`config.mk`:
```
export PLATFORM = ihp-sg13g2
export DESIGN_NAME = matrix_loader
export DESIGN_NICKNAME = d
export VERILOG_FILES = /design/src/rtl/matrix_pkg.sv /design/src/rtl/operand_regfile.sv /design/src/rtl/matrix_loader.sv
export SDC_FILE = /design/constraint.sdc
export NUM_CORES = 1
export LEC_CHECK = 0
export BUFFER_PORTS_ARGS = -buffer_cell sg13g2_buf_2
export CAP_MARGIN = 20
export CORE_AREA = 18 18 247 250
export DETAILED_ROUTE_END_ITERATION = 12
export DIE_AREA = 0 0 265 268
export GPL_ROUTABILITY_DRIVEN = 0
export MAX_ROUTING_LAYER = Metal4
export SLEW_MARGIN = 20
export SYNTH_ARGS = -nofsm -noshare
export SYNTH_HDL_FRONTEND = slang
export SYNTH_SLANG_ARGS = --single-unit
```
`constraint.sdc`:
```
create_clock -name clk -period 1.1 [get_ports clk]
set_input_delay 0.165 -clock clk [delete_from_list [all_inputs] [get_ports clk]]
set_output_delay 0.165 -clock clk [all_outputs]
set_load 0.02 [all_outputs]
```
`src/rtl/matrix_pkg.sv`:
```
// Shared types and constants for the 3x3 8-bit-float matrix operand loader.
package matrix_pkg;

    typedef enum logic [1:0] {
        StLoad,
        StStart,
        StCompute
    } state_e;

    localparam int unsigned MAT_DIM = 3;
    localparam int unsigned NBYTES  = 18;
    localparam int unsigned ELEM_W  = 8;
    localparam int unsigned NELEM   = MAT_DIM * MAT_DIM;
    localparam int unsigned FLAT_W  = NELEM * ELEM_W;

    // Operand byte layout: {sign, exp[2:0], frac[3:0]}
    localparam int unsigned SIGN_BIT = 7;
    localparam int unsigned EXP_MSB  = 6;
    localparam int unsigned EXP_LSB  = 4;
    localparam int unsigned FRAC_MSB = 3;
    localparam int unsigned FRAC_LSB = 0;

endpackage

```
`src/rtl/operand_regfile.sv`:
```
// 18x8 operand store: indexed byte write port, flat A/B buses (element 0 in the top byte).
module operand_regfile (
    input  logic        clk_i,
    input  logic        rst_ni,
    input  logic        we_i,
    input  logic [4:0]  waddr_i,
    input  logic [7:0]  wdata_i,
    output logic [71:0] a_flat_o,
    output logic [71:0] b_flat_o
);
    import matrix_pkg::*;

    logic [ELEM_W-1:0] mem_q [NBYTES];

    always_ff @(posedge clk_i) begin
        if (!rst_ni) begin
            for (int i = 0; i < int'(NBYTES); i++) begin
                mem_q[i] <= '0;
            end
        end else if (we_i) begin
            mem_q[waddr_i] <= wdata_i;
        end
    end

    always_comb begin
        a_flat_o = '0;
        b_flat_o = '0;
        for (int i = 0; i < int'(NELEM); i++) begin
            a_flat_o[FLAT_W-1-ELEM_W*i -: ELEM_W] = mem_q[i];
            b_flat_o[FLAT_W-1-ELEM_W*i -: ELEM_W] = mem_q[NELEM+i];
        end
    end

endmodule

```
`src/rtl/matrix_loader.sv`:
```
// Operand loader/sequencer for the 3x3 matrix multiplier.
// Optional framing check on in_last enabled by defining MATRIX_LOADER_FRAME_CHECK_EN.
module matrix_loader #(
    parameter int unsigned LATENCY = 9,
    parameter int unsigned NBYTES  = 18
) (
    input  logic        clk,
    input  logic        rst_n,
    input  logic        in_valid,
    input  logic [7:0]  in_data,
    input  logic        in_last,
    output logic        in_ready,
    output logic [71:0] a_flat,
    output logic [71:0] b_flat,
    output logic        mm_start,
    output logic        c_valid,
    output logic        busy,
    output logic        err
);
    import matrix_pkg::*;

    localparam logic [4:0] LastIdx = 5'(NBYTES - 1);
    localparam logic [3:0] LastCnt = 4'(LATENCY - 1);

    state_e     state_q, state_d;
    logic [4:0] idx_q, idx_d;
    logic [3:0] cnt_q, cnt_d;
    logic       err_q, err_d;
    logic       in_ready_q, mm_start_q, c_valid_q, busy_q;
    logic       accept, last_byte, frame_err;

    assign accept    = in_valid && in_ready_q;
    assign last_byte = (idx_q == LastIdx);

`ifdef MATRIX_LOADER_FRAME_CHECK_EN
    assign frame_err = accept && (in_last != last_byte);
`else
    logic unused_in_last;
    assign unused_in_last = in_last;
    assign frame_err      = 1'b0;
`endif

    always_comb begin
        state_d = state_q;
        idx_d   = idx_q;
        cnt_d   = cnt_q;
        err_d   = err_q;
        unique case (state_q)
            StLoad: begin
                if (accept) begin
                    if (frame_err) begin
                        err_d = 1'b1;
                        idx_d = '0;
                    end else if (last_byte) begin
                        idx_d   = '0;
                        state_d = StStart;
                    end else begin
                        idx_d = idx_q + 5'd1;
                    end
                end
            end
            StStart: begin
                cnt_d   = '0;
                state_d = StCompute;
            end
            StCompute: begin
                if (cnt_q == LastCnt) begin
                    state_d = StLoad;
                end else begin
                    cnt_d = cnt_q + 4'd1;
                end
            end
            default: state_d = StLoad;
        endcase
    end

    // Outputs are registered from next-state so they line up with the state they describe.
    always_ff @(posedge clk) begin
        if (!rst_n) begin
            state_q    <= StLoad;
            idx_q      <= '0;
            cnt_q      <= '0;
            err_q      <= 1'b0;
            in_ready_q <= 1'b1;
            mm_start_q <= 1'b0;
            c_valid_q  <= 1'b0;
            busy_q     <= 1'b0;
        end else begin
            state_q    <= state_d;
            idx_q      <= idx_d;
            cnt_q      <= cnt_d;
            err_q      <= err_d;
            in_ready_q <= (state_d == StLoad);
            mm_start_q <= (state_d == StStart);
            c_valid_q  <= (state_d == StCompute) && (cnt_d == LastCnt);
            busy_q     <= (state_d == StCompute);
        end
    end

    operand_regfile u_regfile (
        .clk_i    (clk),
        .rst_ni   (rst_n),
        .we_i     (accept),
        .waddr_i  (idx_q),
        .wdata_i  (in_data),
        .a_flat_o (a_flat),
        .b_flat_o (b_flat)
    );

    assign in_ready = in_ready_q;
    assign mm_start = mm_start_q;
    assign c_valid  = c_valid_q;
    assign busy     = busy_q;
    assign err      = err_q;

endmodule

```
; After elaboration in Yosys (flattened, before gate mapping)
; Memories as Yosys holds them, arrays and structs flattened.
; Cells that the tools add are included.
[totals]
reg_bits = 15
mem_bits_rw = 144
input_bits = 12
out_inout_bits = 149
elab_cells = 37
mem_count = 1
[memory_table]
columns = name, words, width, read_ports, rd_ports_with_merged_regs, wr, line_no
row1 = u_regfile.mem_q, 18, 8, 18, 0, 18, operand_regfile.sv:13  ; logic [ELEM_W-1:0] mem_q [NBYTES];
[op_classes]
n_addsub = 2
eq_ne = 7
mux = 14
n_reduce_logical = 6
[op_table]
columns = cell, count
row1 = 5-bit 2-to-1 mux, 2
row2 = "4-bit equality test, second input constant", 2
row3 = 8-bit 2-to-1 mux, 1
row4 = 4-bit one-hot mux with 2 select lines, 1
row5 = 8-bit OR reduction, 1
row6 = 2-bit 2-to-1 mux, 3
row7 = 2-bit one-hot mux with 3 select lines, 1
row8 = "5-bit by 1-bit adder with 5-bit output, second input constant", 1
row9 = "5-bit equality test, second input constant", 1
row10 = 1-bit 2-to-1 mux, 5
row11 = "4-bit by 1-bit adder with 4-bit output, second input constant", 1
row12 = "2-bit by 1-bit equality test with 1-bit output, second input constant", 2
row13 = "2-bit equality test, second input constant", 2
row14 = 2-bit zero test, 2
row15 = 4-bit 2-to-1 mux, 1
row16 = 1-bit logical AND, 2
row17 = 2-bit AND reduction, 1

; Longest topological paths before layout
; Gate-level depths: netlist (run 1).
[depth]
depth_word = 6
ltp_mapped = 8
mapped_depth_nobuf = 4

; Cells and area by module
; A second synthesis (run 1) with hierarchy kept.
[unflattened]
hier_cells = 603
hier_area_um2 = 13392.0
[by_module_without_submodules]
columns = mod, instances, cells_per_inst, area_each_um2, seq_area_each_um2
row1 = operand_regfile, 1, 525, 12140.2, 7054.4
row2 = matrix_loader, 1, 78, 1251.9, 636.9

; Worst setup path after synthesis (run 1)
; No wires, ideal clock.
[synth_timing]
kind = reg2reg
startpoint = reg in_ready_q (netlist: in_ready)
endpoint = mem u_regfile.mem_q[5][5]
setup_ns = 0.127
t_arrival_ns = 1.020
t_required_ns = 0.973
path_slack_ns = -0.047
path_stages_with_launch = 7
n_path_buf = 2
period_less_slack_ns = 1.147
cell_sequence = dfrbpq_1 nand3_1 buf_4 nor4_2 buf_8 nand3_1 o21ai_1
[synth_lines]
columns = item, line_no
row1 = from (decl), matrix_loader.sv:29  ; logic in_ready_q, mm_start_q, c_valid_q, busy_q;
row2 = from (signal assigned), matrix_loader.sv:93  ; in_ready_q <= (state_d == StLoad);
row3 = to (decl), operand_regfile.sv:13

==> results of run 1 <==
[final cells by class]
class / count / area (µm²) / share of cell area
Sequential cell: 157 / 7700 / 0.418
Clock buffer: 50 / 1510 / 0.0820
Tie cell: 158 / 1150 / 0.0622
Inverter: 13 / 70.8 / 0.00384
Clock inverter: 3 / 16.3 / 0.000885
Multi-Input combinational cell: 510 / 4480 / 0.243
Timing Repair Buffer: 322 / 3520 / 0.191
[layout by cell type, fill, tap and decap left out, types with 3 or more instances in the layout]
cell / count
buf_2: 184
nand2b_1: 19
o21ai_1: 127
tiehi: 157
and2_1: 6
nand3_1: 39
nor4_2: 8
or2_1: 9
dfrbpq_2: 6
buf_1: 87
nor2_1: 8
nor3_2: 9
buf_16: 22
nand2_2: 6
inv_1: 16
nand4_1: 4
buf_8: 64
a21oi_1: 27
buf_4: 14
nand2_1: 224
nand2b_2: 3
dfrbpq_1: 151
[report_power, final]
| part | switching (mW) | total, mW | internal (mW) |
|---|---|---|---|
| combinational | 0.342 | 0.510 | 0.168 |
| sequential | 0.0198 | 7.81 | 7.79 |
| clock | 2.03 | 6.36 | 4.33 |
[flip-flops by register name, summed over array words and instances (netlist names)]
register / count
u_regfile.mem_q: 144
state_q: 2
cnt_q: 4
c_valid: 1
idx_q: 5
in_ready: 1
[metal layers]
layer   GRT usage  up-vias
Metal1          -     3361
Metal2      0.143     2700
Metal3      0.102      103
Metal4   0.000717        0
Metal5          -        -
[through the flow]
stage                     instance area, µm²  setup TNS [ps]  instances  worst slack (ps)
final                                  18400               0       1213              16.4
after global routing                   18400            -543       1213             -45.7
after CTS                              18100          -0.441       1191            -0.441
after detailed placement               16400           -3040       1124              -104
after global placement                 16400           -2700       1124             -96.7
after floorplan                        14000           -11.3        909             -5.63
[tightest hold or removal path, stage by stage]
cell and delay [ps]:
buf_2 100, nand2_1 40, a21oi_1 50
[path summary, 6_finish.rpt]
| kind | from | endpoint | slack [ps] | cells after the start |
|---|---|---|---|---|
| max | in_ready | u_regfile.mem_q[9][2] | 20 | 7 |
| min | in_data[5] | u_regfile.mem_q[16][5] | 20 | 3 |
| max reg2reg | in_ready | u_regfile.mem_q[9][2] | 20 | 7 |
| min reg2reg | u_regfile.mem_q[12][7] | u_regfile.mem_q[12][7] | 290 | 2 |
[cell families after synthesis]
kind of cell	after synthesis	synth area share
compound gates	157	0.111
xor+xnor	3	0.00338
buf+inv	84	0.0591
flops	157	0.597
mux	2	0.00281
other cells	2	0.00113
simple gates	348	0.226
[what timing repair did]
item	4_1_cts	5_1_grt
hold buffers	1	0
setup buffers	13	23
resized for setup	9	27
hold endpoints to repair	1	0
setup endpoints to repair	32	94
pin swaps	6	24
==> run summary, run 1 <==
outcome = complete, but fails checks
failing checks = max-fanout violations
first-pass GRT wire length = 48100 µm
Setup Crit Path Kind = reg2reg
via count = 6164
Routed Antenna Nets = 0
vias in the first global route = 6323
hold slack final = 24.0 ps
Starting DRT DRC Count = 251
Metal3 Wirelength = 15100 µm
die area = 0.0710 mm²
clk slew on worst S/H paths = 30 ps
Final Slew Violations = 0
Synth area leader = dfrbpq_1
Worst Path Required = 1340 ps
combined buffer and inverter count along the critical path = 3
Vias/cell = 5.08
Seq/Total Area, Yosys = 0.597
Hold WC Path Type = in2reg
Die Ht = 268 µm
post-DP HPWL = 24700 µm
period utilization = 0.985
wire length on Metal2 = 17000 µm
setup violators final = 0
warnings from Yosys = 1
Synth Flop Type = dfrbpq_1
critical-path cell list = nand3_1 -> buf_4 -> nor4_2 -> buf_8 -> buf_8 -> nand3_1 -> o21ai_1
Final Critical Period = 1080 ps
H-tree depth = 5
Pleak = 2260 nW
# fillers = 3383
Synth top area share = 0.597
CTS buffer count = 49
final hold violation count = 0
Gate Count Post-Synth = 753
crit-path leading delay family = simple AND/OR/NAND/NOR gates
top layer used by detailed routing = Metal4
most frequent cell after synthesis = nand2_1
clock sink count = 157
largest fanout on the critical path = 7
Metal4 Wirelength = 813 µm
CTS tree = built
GRT overflow = 0
die width = 265 µm
max-fanout violation count = 1
initial antenna violation count = 0
Yosys reg bits = 157
Worst Path Arrival = 1320 ps
Area contributors post-synth = dfrbpq_1, nand2_1, o21ai_1
Initial Util = 0.245
Synth top cells by count = nand2_1, dfrbpq_1, o21ai_1
core area = 0.0527 mm²
max-cap violation count = 0
Syn Std Cell Area = 0.0129 mm²
Max Clk Rate = 923 MHz
CP Capture Type = register
DRC = 0
Pwr Density = 796 mW/mm²
peak supply drop = 21.0 mV
CP startpoint kind = register
FP Rows = 61
unrepaired setup endpoints after global routing = true
Total Routing Usage GR = 0.0832
Layout area overhead = 43.0%
critical path's largest stage delay = 210 ps
TritonRoute pass-1 iters = 4
I/O Pins = 161
Layout Skew = 17.6 ps
share of layout cells above drive strength 1 = 0.264
DR WL/cell = 27.1 µm
Slew HR = 0.911
drt total wl = 32900 µm
ant diodes = 0
slowest stage cell on the critical path = nor4_2
clock root cell = buf_8
largest net degree at the start of global routing = 17
tap cells = 0
worst skew pair latency = 380 ps
post-layout util = 0.350
clk buf depth = 3
Tot Pwr = 14.7 mW
synth unique cells = 30
Worst Max-Slew Pin Slew = 223 ps
Final nets = 1223
Mean Syn Cell Area = 17.1 µm²
Buffers on Ports = 158
(Power assumes the default switching activity.)
==> inputs of run 2 (changes only) <==
==> constraint.sdc (replaced) <==
create_clock -name clk -period 1.28 [get_ports clk]
set_input_delay 0.192 -clock clk [delete_from_list [all_inputs] [get_ports clk]]
set_output_delay 0.192 -clock clk [all_outputs]
set_load 0.02 [all_outputs]
==> run 2 against run 1 <==
  * The run still ends with max-fanout violations unresolved
  * Clock power down 15%
  * Flip-flop and latch count unchanged
  * Critical path depth up 1
  * Hold slack better by 28 ps
  * Design area down 5.1%
  * Combinational power down 26%
  * Global-route usage down 0.15 points
  * Critical path type unchanged
  * Highest routed layer unchanged
==> run summary, run 2 (synthesis results as in run 1) <==
first-pass GRT wire length = 47400 µm (-1.6%)
post-layout util = 0.332 (-0.0178)
top layer used by detailed routing = Metal4
CTS tree = built
DR WL/cell = 27.5 µm (+1.3%)
vias in the first global route = 6307 (-0.25%)
final hold violation count = 0 (unchanged)
setup violators final = 0 (unchanged)
tap cells = 0 (unchanged)
P_int = 10.5 mW (-15%)
Reg2Reg Launch Point = idx_q[3]
setup TNS = 0 ps (unchanged)
unrepaired setup endpoints after global routing = false
Net Sw Frac = 0.161 (-0.00225)
Largest register FFs = 144 (unchanged)
Final Slew Violations = 0 (unchanged)
clock sink count = 157 (unchanged)
most common cell after layout, fill and taps aside = nand2_1
peak supply drop = 24.5 mV (+16%)
Setup WS pre-CTS = 34.1 ps (+138 ps)
fin area = 0.0175 mm² (-5.1%)
Hold WC Path Type = in2reg
worst setup path endpoint = u_regfile.mem_q[0][2]
max-fanout violation count = 1 (unchanged)
Worst Path Arrival = 1430 ps (+110 ps)
die area = 0.0710 mm² (unchanged)
Comb power frac = 0.030 (-0.005)
CP startpoint kind = register
GRT overflow = 0 (unchanged)
wire length on Metal2 = 17000 µm (-0.25%)
placed inst area = 0.0158 mm² (-3.4%)
die width = 265 µm (unchanged)
largest fanout on the critical path = 8 (+1)
Metal4 Wirelength = 488 µm (-40%)
Starting DRT DRC Count = 308 (+23%)
Routed Antenna Nets = 0 (unchanged)
net switching power = 2.01 mW (-16%)
TritonRoute pass-1 iters = 4 (unchanged)
CP Capture Type = register
Tot Pwr = 12.5 mW (-15%)
Final Critical Period = 1180 ps (+99.8 ps)
worst skew pair latency = 370 ps (about the same)
CTS buffer count = 49 (unchanged)
Layout Skew = 7.88 ps (-9.70 ps)
largest registers = u_regfile.mem_q: 144 flops, idx_q: 5 flops, cnt_q: 4 flops
share of layout cells above drive strength 1 = 0.236 (-0.0280)
H-tree depth = 5 (unchanged)
Die Ht = 268 µm (unchanged)
R2R cell count = 8 (+1)
clk slew on worst S/H paths = 30 ps (about the same)
post-DP HPWL = 24600 µm (-0.31%)
Initial Util = 0.245 (unchanged)
outcome = complete, but fails checks
commonest cells after routing, fill and taps aside = nand2_1, buf_2, tiehi
max-cap violation count = 0 (unchanged)
reg2reg end = u_regfile.mem_q[0][2]
Worst Path Required = 1520 ps (+180 ps)
setup ws final = 96.6 ps (+80.2 ps)
initial antenna violation count = 0 (unchanged)
Buffers on Ports = 158 (unchanged)
DRC = 0 (unchanged)
Final nets = 1177 (-3.8%)
Setup Crit Path Kind = reg2reg
clk buf depth = 3 (unchanged)
clock power share = 0.434 (about the same)
Vias/cell = 5.22 (+2.8%)
Worst Max-Slew Pin Slew = 297 ps (+74.1 ps)
Top reg by flops = u_regfile.mem_q
Layout area overhead = 35.7%
core area = 0.0527 mm² (unchanged)
Total Routing Usage GR = 0.0817 (-0.00146)
hold_sp = in_data[0]
clock root cell = buf_8
Pwr Density = 715 mW/mm² (-10%)
Pleak = 2300 nW (+1.7%)
reg-to-reg setup timing slack = 100 ps (+80 ps)
via count = 6089 (-1.2%)
Metal3 Wirelength = 14600 µm (-3.3%)
Max Clk Rate = 845 MHz (-8.4%)
failing checks = max-fanout violations
Hold Buf Count CTS = 0 (-1)
Seq pwr share = 0.536 (+0.004)
drt total wl = 32000 µm (-2.6%)
Crit. Startpoint = idx_q[3]
Slew HR = 0.881 (-0.0295)
ant diodes = 0 (unchanged)
FP Rows = 61 (unchanged)
period utilization = 0.925 (-0.0606)
largest net degree at the start of global routing = 17 (unchanged)
I/O Pins = 161 (unchanged)
## run 2: worst max-delay path: stages, from the launching register on
cell,delay [ps]
dfrbpq_2,210
or2_2,180
buf_4,90
buf_4,70
nor4_2,90
buf_4,150
buf_2,130
nand2_1,80
o21ai_1,50
## run 2: power by group through the flow
stage | sequential [mW] | clock, mW | combinational (mW)
after global routing | 6.71 | 5.76 | 0.425
after floorplan | 6.78 | 0 | 0.208
after global placement | 6.76 | 0 | 0.364
final | 6.71 | 5.42 | 0.375
after CTS | 6.71 | 5.52 | 0.371
after detailed placement | 6.76 | 0 | 0.369
## run 2: per-layer routing
layer   vias up  GRT usage
Metal5        -          -
Metal1     3270          -
Metal2     2739      0.144
Metal4        0          0
Metal3       80     0.0974
## run 2: layout make-up
| cell class | instances | area (µm²) |
|---|---|---|
| fill | 3426 | 35200 |
| multi-input combinational | 510 | 4430 |
| inverter | 13 | 70.8 |
| sequential | 157 | 7700 |
| tie | 158 | 1150 |
| clock inverter | 3 | 16.3 |
| timing repair buffer | 276 | 2630 |
| clock buffer | 49 | 1500 |
## run 2: per-stage QoR
stage / cells / hold slack (ps)
2_1_floorplan: 909 / 262
3_3_place_gp: 1104 / 286
3_5_place_dp: 1104 / 289
4_1_cts: 1156 / 31.8
5_1_grt: 1166 / 36.9
6_report: 1166 / 52.0
## run 2: repair_timing
action,CTS,global route
endpoints found under the setup margin,0,49
setup buffers,0,10
gates resized for setup,0,10
## run 2: worst min path at each step
stage | endpoint | depth (start not counted)
2_1_floorplan | c_valid | 1
3_3_place_gp | u_regfile.mem_q[2][7] | 2
3_5_place_dp | u_regfile.mem_q[2][2] | 2
4_1_cts | u_regfile.mem_q[16][4] | 3
5_1_grt | u_regfile.mem_q[16][4] | 3
6_report | u_regfile.mem_q[16][0] | 3
==> inputs of run 3 (changes only) <==
--- a/config.mk
+++ b/config.mk
@@ -5,13 +5,14 @@
 export SDC_FILE = /design/constraint.sdc
 export NUM_CORES = 1
 export LEC_CHECK = 0
-export BUFFER_PORTS_ARGS = -buffer_cell sg13g2_buf_2
 export CAP_MARGIN = 20
-export CORE_AREA = 18 18 247 250
+export CORE_AREA = 18 18 173 176
 export DETAILED_ROUTE_END_ITERATION = 12
-export DIE_AREA = 0 0 265 268
+export DIE_AREA = 0 0 191 194
+export DONT_BUFFER_PORTS = 1
 export GPL_ROUTABILITY_DRIVEN = 0
 export MAX_ROUTING_LAYER = Metal4
+export PLACE_DENSITY = 0.73
 export SLEW_MARGIN = 20
 export SYNTH_ARGS = -nofsm -noshare
 export SYNTH_HDL_FRONTEND = slang
==> run 3 against run 2 <==
  * The run still ends with max-fanout violations unresolved
  * Clock-buffer cell count unchanged
  * Global-route usage grew 7.0 points
  * Via count is 0.11% lower
  * Power fell by 0.58%
  * First-iteration DRC count is 29% higher
  * Worst setup slack worse by 55 ps
  * Largest power group unchanged
  * Hold slack got worse by 44 ps
  * Clock power is 1% lower
  * Utilization up 36 points
==> run summary, run 3 (synthesis results as in run 1) <==
core area = 0.0240 mm² (-55%)
Final Critical Period = 1240 ps (+54.8 ps)
DR WL/cell = 30.9 µm (+13%)
Vias/cell = 5.83 (+12%)
reg-to-reg setup timing slack = 40 ps (-50 ps)
vias in the first global route = 5784 (-8.3%)
fin cells = 1044 (-10%)
Seq pwr share = 0.542 (+0.006)
Hold WC Path Type = in2reg
FP Rows = 41 (-33%)
die width = 191 µm (-28%)
H-tree depth = 5 (unchanged)
tap cells = 0 (unchanged)
setup TNS = 0 ps (unchanged)
max-fanout violation count = 1 (unchanged)
Largest register FFs = 144 (unchanged)
Slew HR = 0.876 (-0.00574)
P_int = 10.5 mW (about the same)
post-layout util = 0.693 (+0.361)
Metal3 Wirelength = 13800 µm (-5.0%)
Worst Max-Slew Pin Slew = 312 ps (+14.4 ps)
Setup Crit Path Kind = reg2reg
Die Ht = 194 µm (-28%)
drt total wl = 32300 µm (+0.83%)
setup violators final = 0 (unchanged)
Pleak = 570 nW (-75%)
post-DP HPWL = 19700 µm (-20%)
Worst Path Arrival = 1470 ps (+40 ps)
Layout area overhead = 28.7%
# fillers = 1100 (-68%)
Initial Util = 0.538 (+0.294)
Final nets = 1054 (-10%)
Top reg by flops = u_regfile.mem_q
CTS buffer count = 49 (unchanged)
register area = 0.00769 mm² (about the same)
peak supply drop = 28.2 mV (+15%)
worst skew pair latency = 370 ps (about the same)
Final Slew Violations = 0 (unchanged)
Total Routing Usage GR = 0.152 (+0.0702)
R2R cell count = 6 (-2)
failing checks = max-fanout violations
CP Capture Type = register
clk slew on worst S/H paths = 30 ps (about the same)
Layout Skew = 7.04 ps (-0.850 ps)
DRC = 0 (unchanged)
hold_sp = rst_n
largest net degree at the start of global routing = 45 (+28)
largest fanout on the critical path = 8 (unchanged)
largest registers = u_regfile.mem_q: 144 flops, idx_q: 5 flops, cnt_q: 4 flops
Net Sw Frac = 0.156 (-0.00423)
fin area = 0.0166 mm² (-5.2%)
clock power share = 0.431 (-0.003)
wire length on Metal2 = 16800 µm (-1.2%)
GRT overflow = 0 (unchanged)
clock sink count = 157 (unchanged)
Pwr Density = 749 mW/mm² (+4.8%)
CP startpoint kind = register
Metal4 Wirelength = 1690 µm (+250%)
Routed Antenna Nets = 0 (unchanged)
max-cap violation count = 0 (unchanged)
placed cells = 906 (-18%)
Starting DRT DRC Count = 398 (+29%)
Reg2Reg Launch Point = idx_q[1]
Max Clk Rate = 808 MHz (-4.4%)
Buffers on Ports = 0 (-100%)
Hold EP = idx_q[0]
I/O Pins = 161 (unchanged)
first-pass GRT wire length = 44700 µm (-5.7%)
final hold violation count = 0 (unchanged)
initial antenna violation count = 1 (+1)
Worst Path Required = 1510 ps (about the same)
outcome = complete, but fails checks
placed inst area = 0.0140 mm² (-12%)
most common cell after layout, fill and taps aside = nand2_1
Worst Hold Depth = 2 (-1)
CTS tree = built
commonest cells after routing, fill and taps aside = nand2_1, tiehi, dfrbpq_1
net switching power = 1.94 mW (-3.2%)
Comb power frac = 0.028 (-0.002)
clk buf depth = 3 (unchanged)
hold slack final = 7.87 ps (-44.2 ps)
via count = 6082 (-0.11%)
area of the multi-input gates = 0.00443 mm² (about the same)
Tot Pwr = 12.4 mW (-0.58%)
clock root cell = buf_8
period utilization = 0.967 (+0.0428)
setup ws final = 41.8 ps (-54.8 ps)
die area = 0.0371 mm² (-48%)
Setup WS pre-CTS = 42.4 ps (+8.29 ps)
TritonRoute pass-1 iters = 4 (unchanged)
share of layout cells above drive strength 1 = 0.0959 (-0.140)
reg2reg end = u_regfile.mem_q[15][0]
run 3: final cells by class:
cell class                      instances  area share
Clock inverter                          3    0.000984
Inverter                               13     0.00426
Clock buffer                           49      0.0906
Timing Repair Buffer                  153       0.104
Tie cell                              158      0.0691
Antenna cell                            1    0.000328
Multi-Input combinational cell        510       0.267
Sequential cell                       157       0.463
run 3: power by group through the flow:
stage | logic, mW | clock network [mW] | registers [mW]
after floorplan | 0.208 | 0 | 6.78
after global placement | 0.163 | 0 | 6.79
final | 0.343 | 5.36 | 6.74
after detailed placement | 0.169 | 0 | 6.79
after global routing | 0.380 | 5.62 | 6.73
after CTS | 0.294 | 5.39 | 6.73
run 3: worst max-delay path by stage:
stage,startpoint,endpoint,slack [ps]
detailed placement,rst_n,u_regfile.mem_q[4][7],40
global placement,rst_n,u_regfile.mem_q[4][1],100
finish,idx_q[1],u_regfile.mem_q[15][0],40
floorplan,in_ready,u_regfile.mem_q[5][5],130
CTS,rst_n,u_regfile.mem_q[8][6],30
global route,idx_q[1],u_regfile.mem_q[15][0],-3
run 3: layer usage:
layer	global-route usage	vias up	part of all wire
Metal2	0.280	2808	0.52
Metal4	0.00393	0	0.052
Metal3	0.167	246	0.43
Metal1	-	3028	-
Metal5	-	-	0
run 3: timing repair:
action / CTS / global route
hold buffers: 49 / 0
hold endpoints to repair: 137 / 0
resized for setup: 0 / 13
endpoints found under the setup margin: 0 / 49
setup buffers: 0 / 9
run 3: worst max-delay path: stages (launching register included):
cell and delay (ps):
dfrbpq_1 260, nand4_1 130, buf_4 140, nor3_2 210, buf_2 200, nand2_1 90, o21ai_1 80
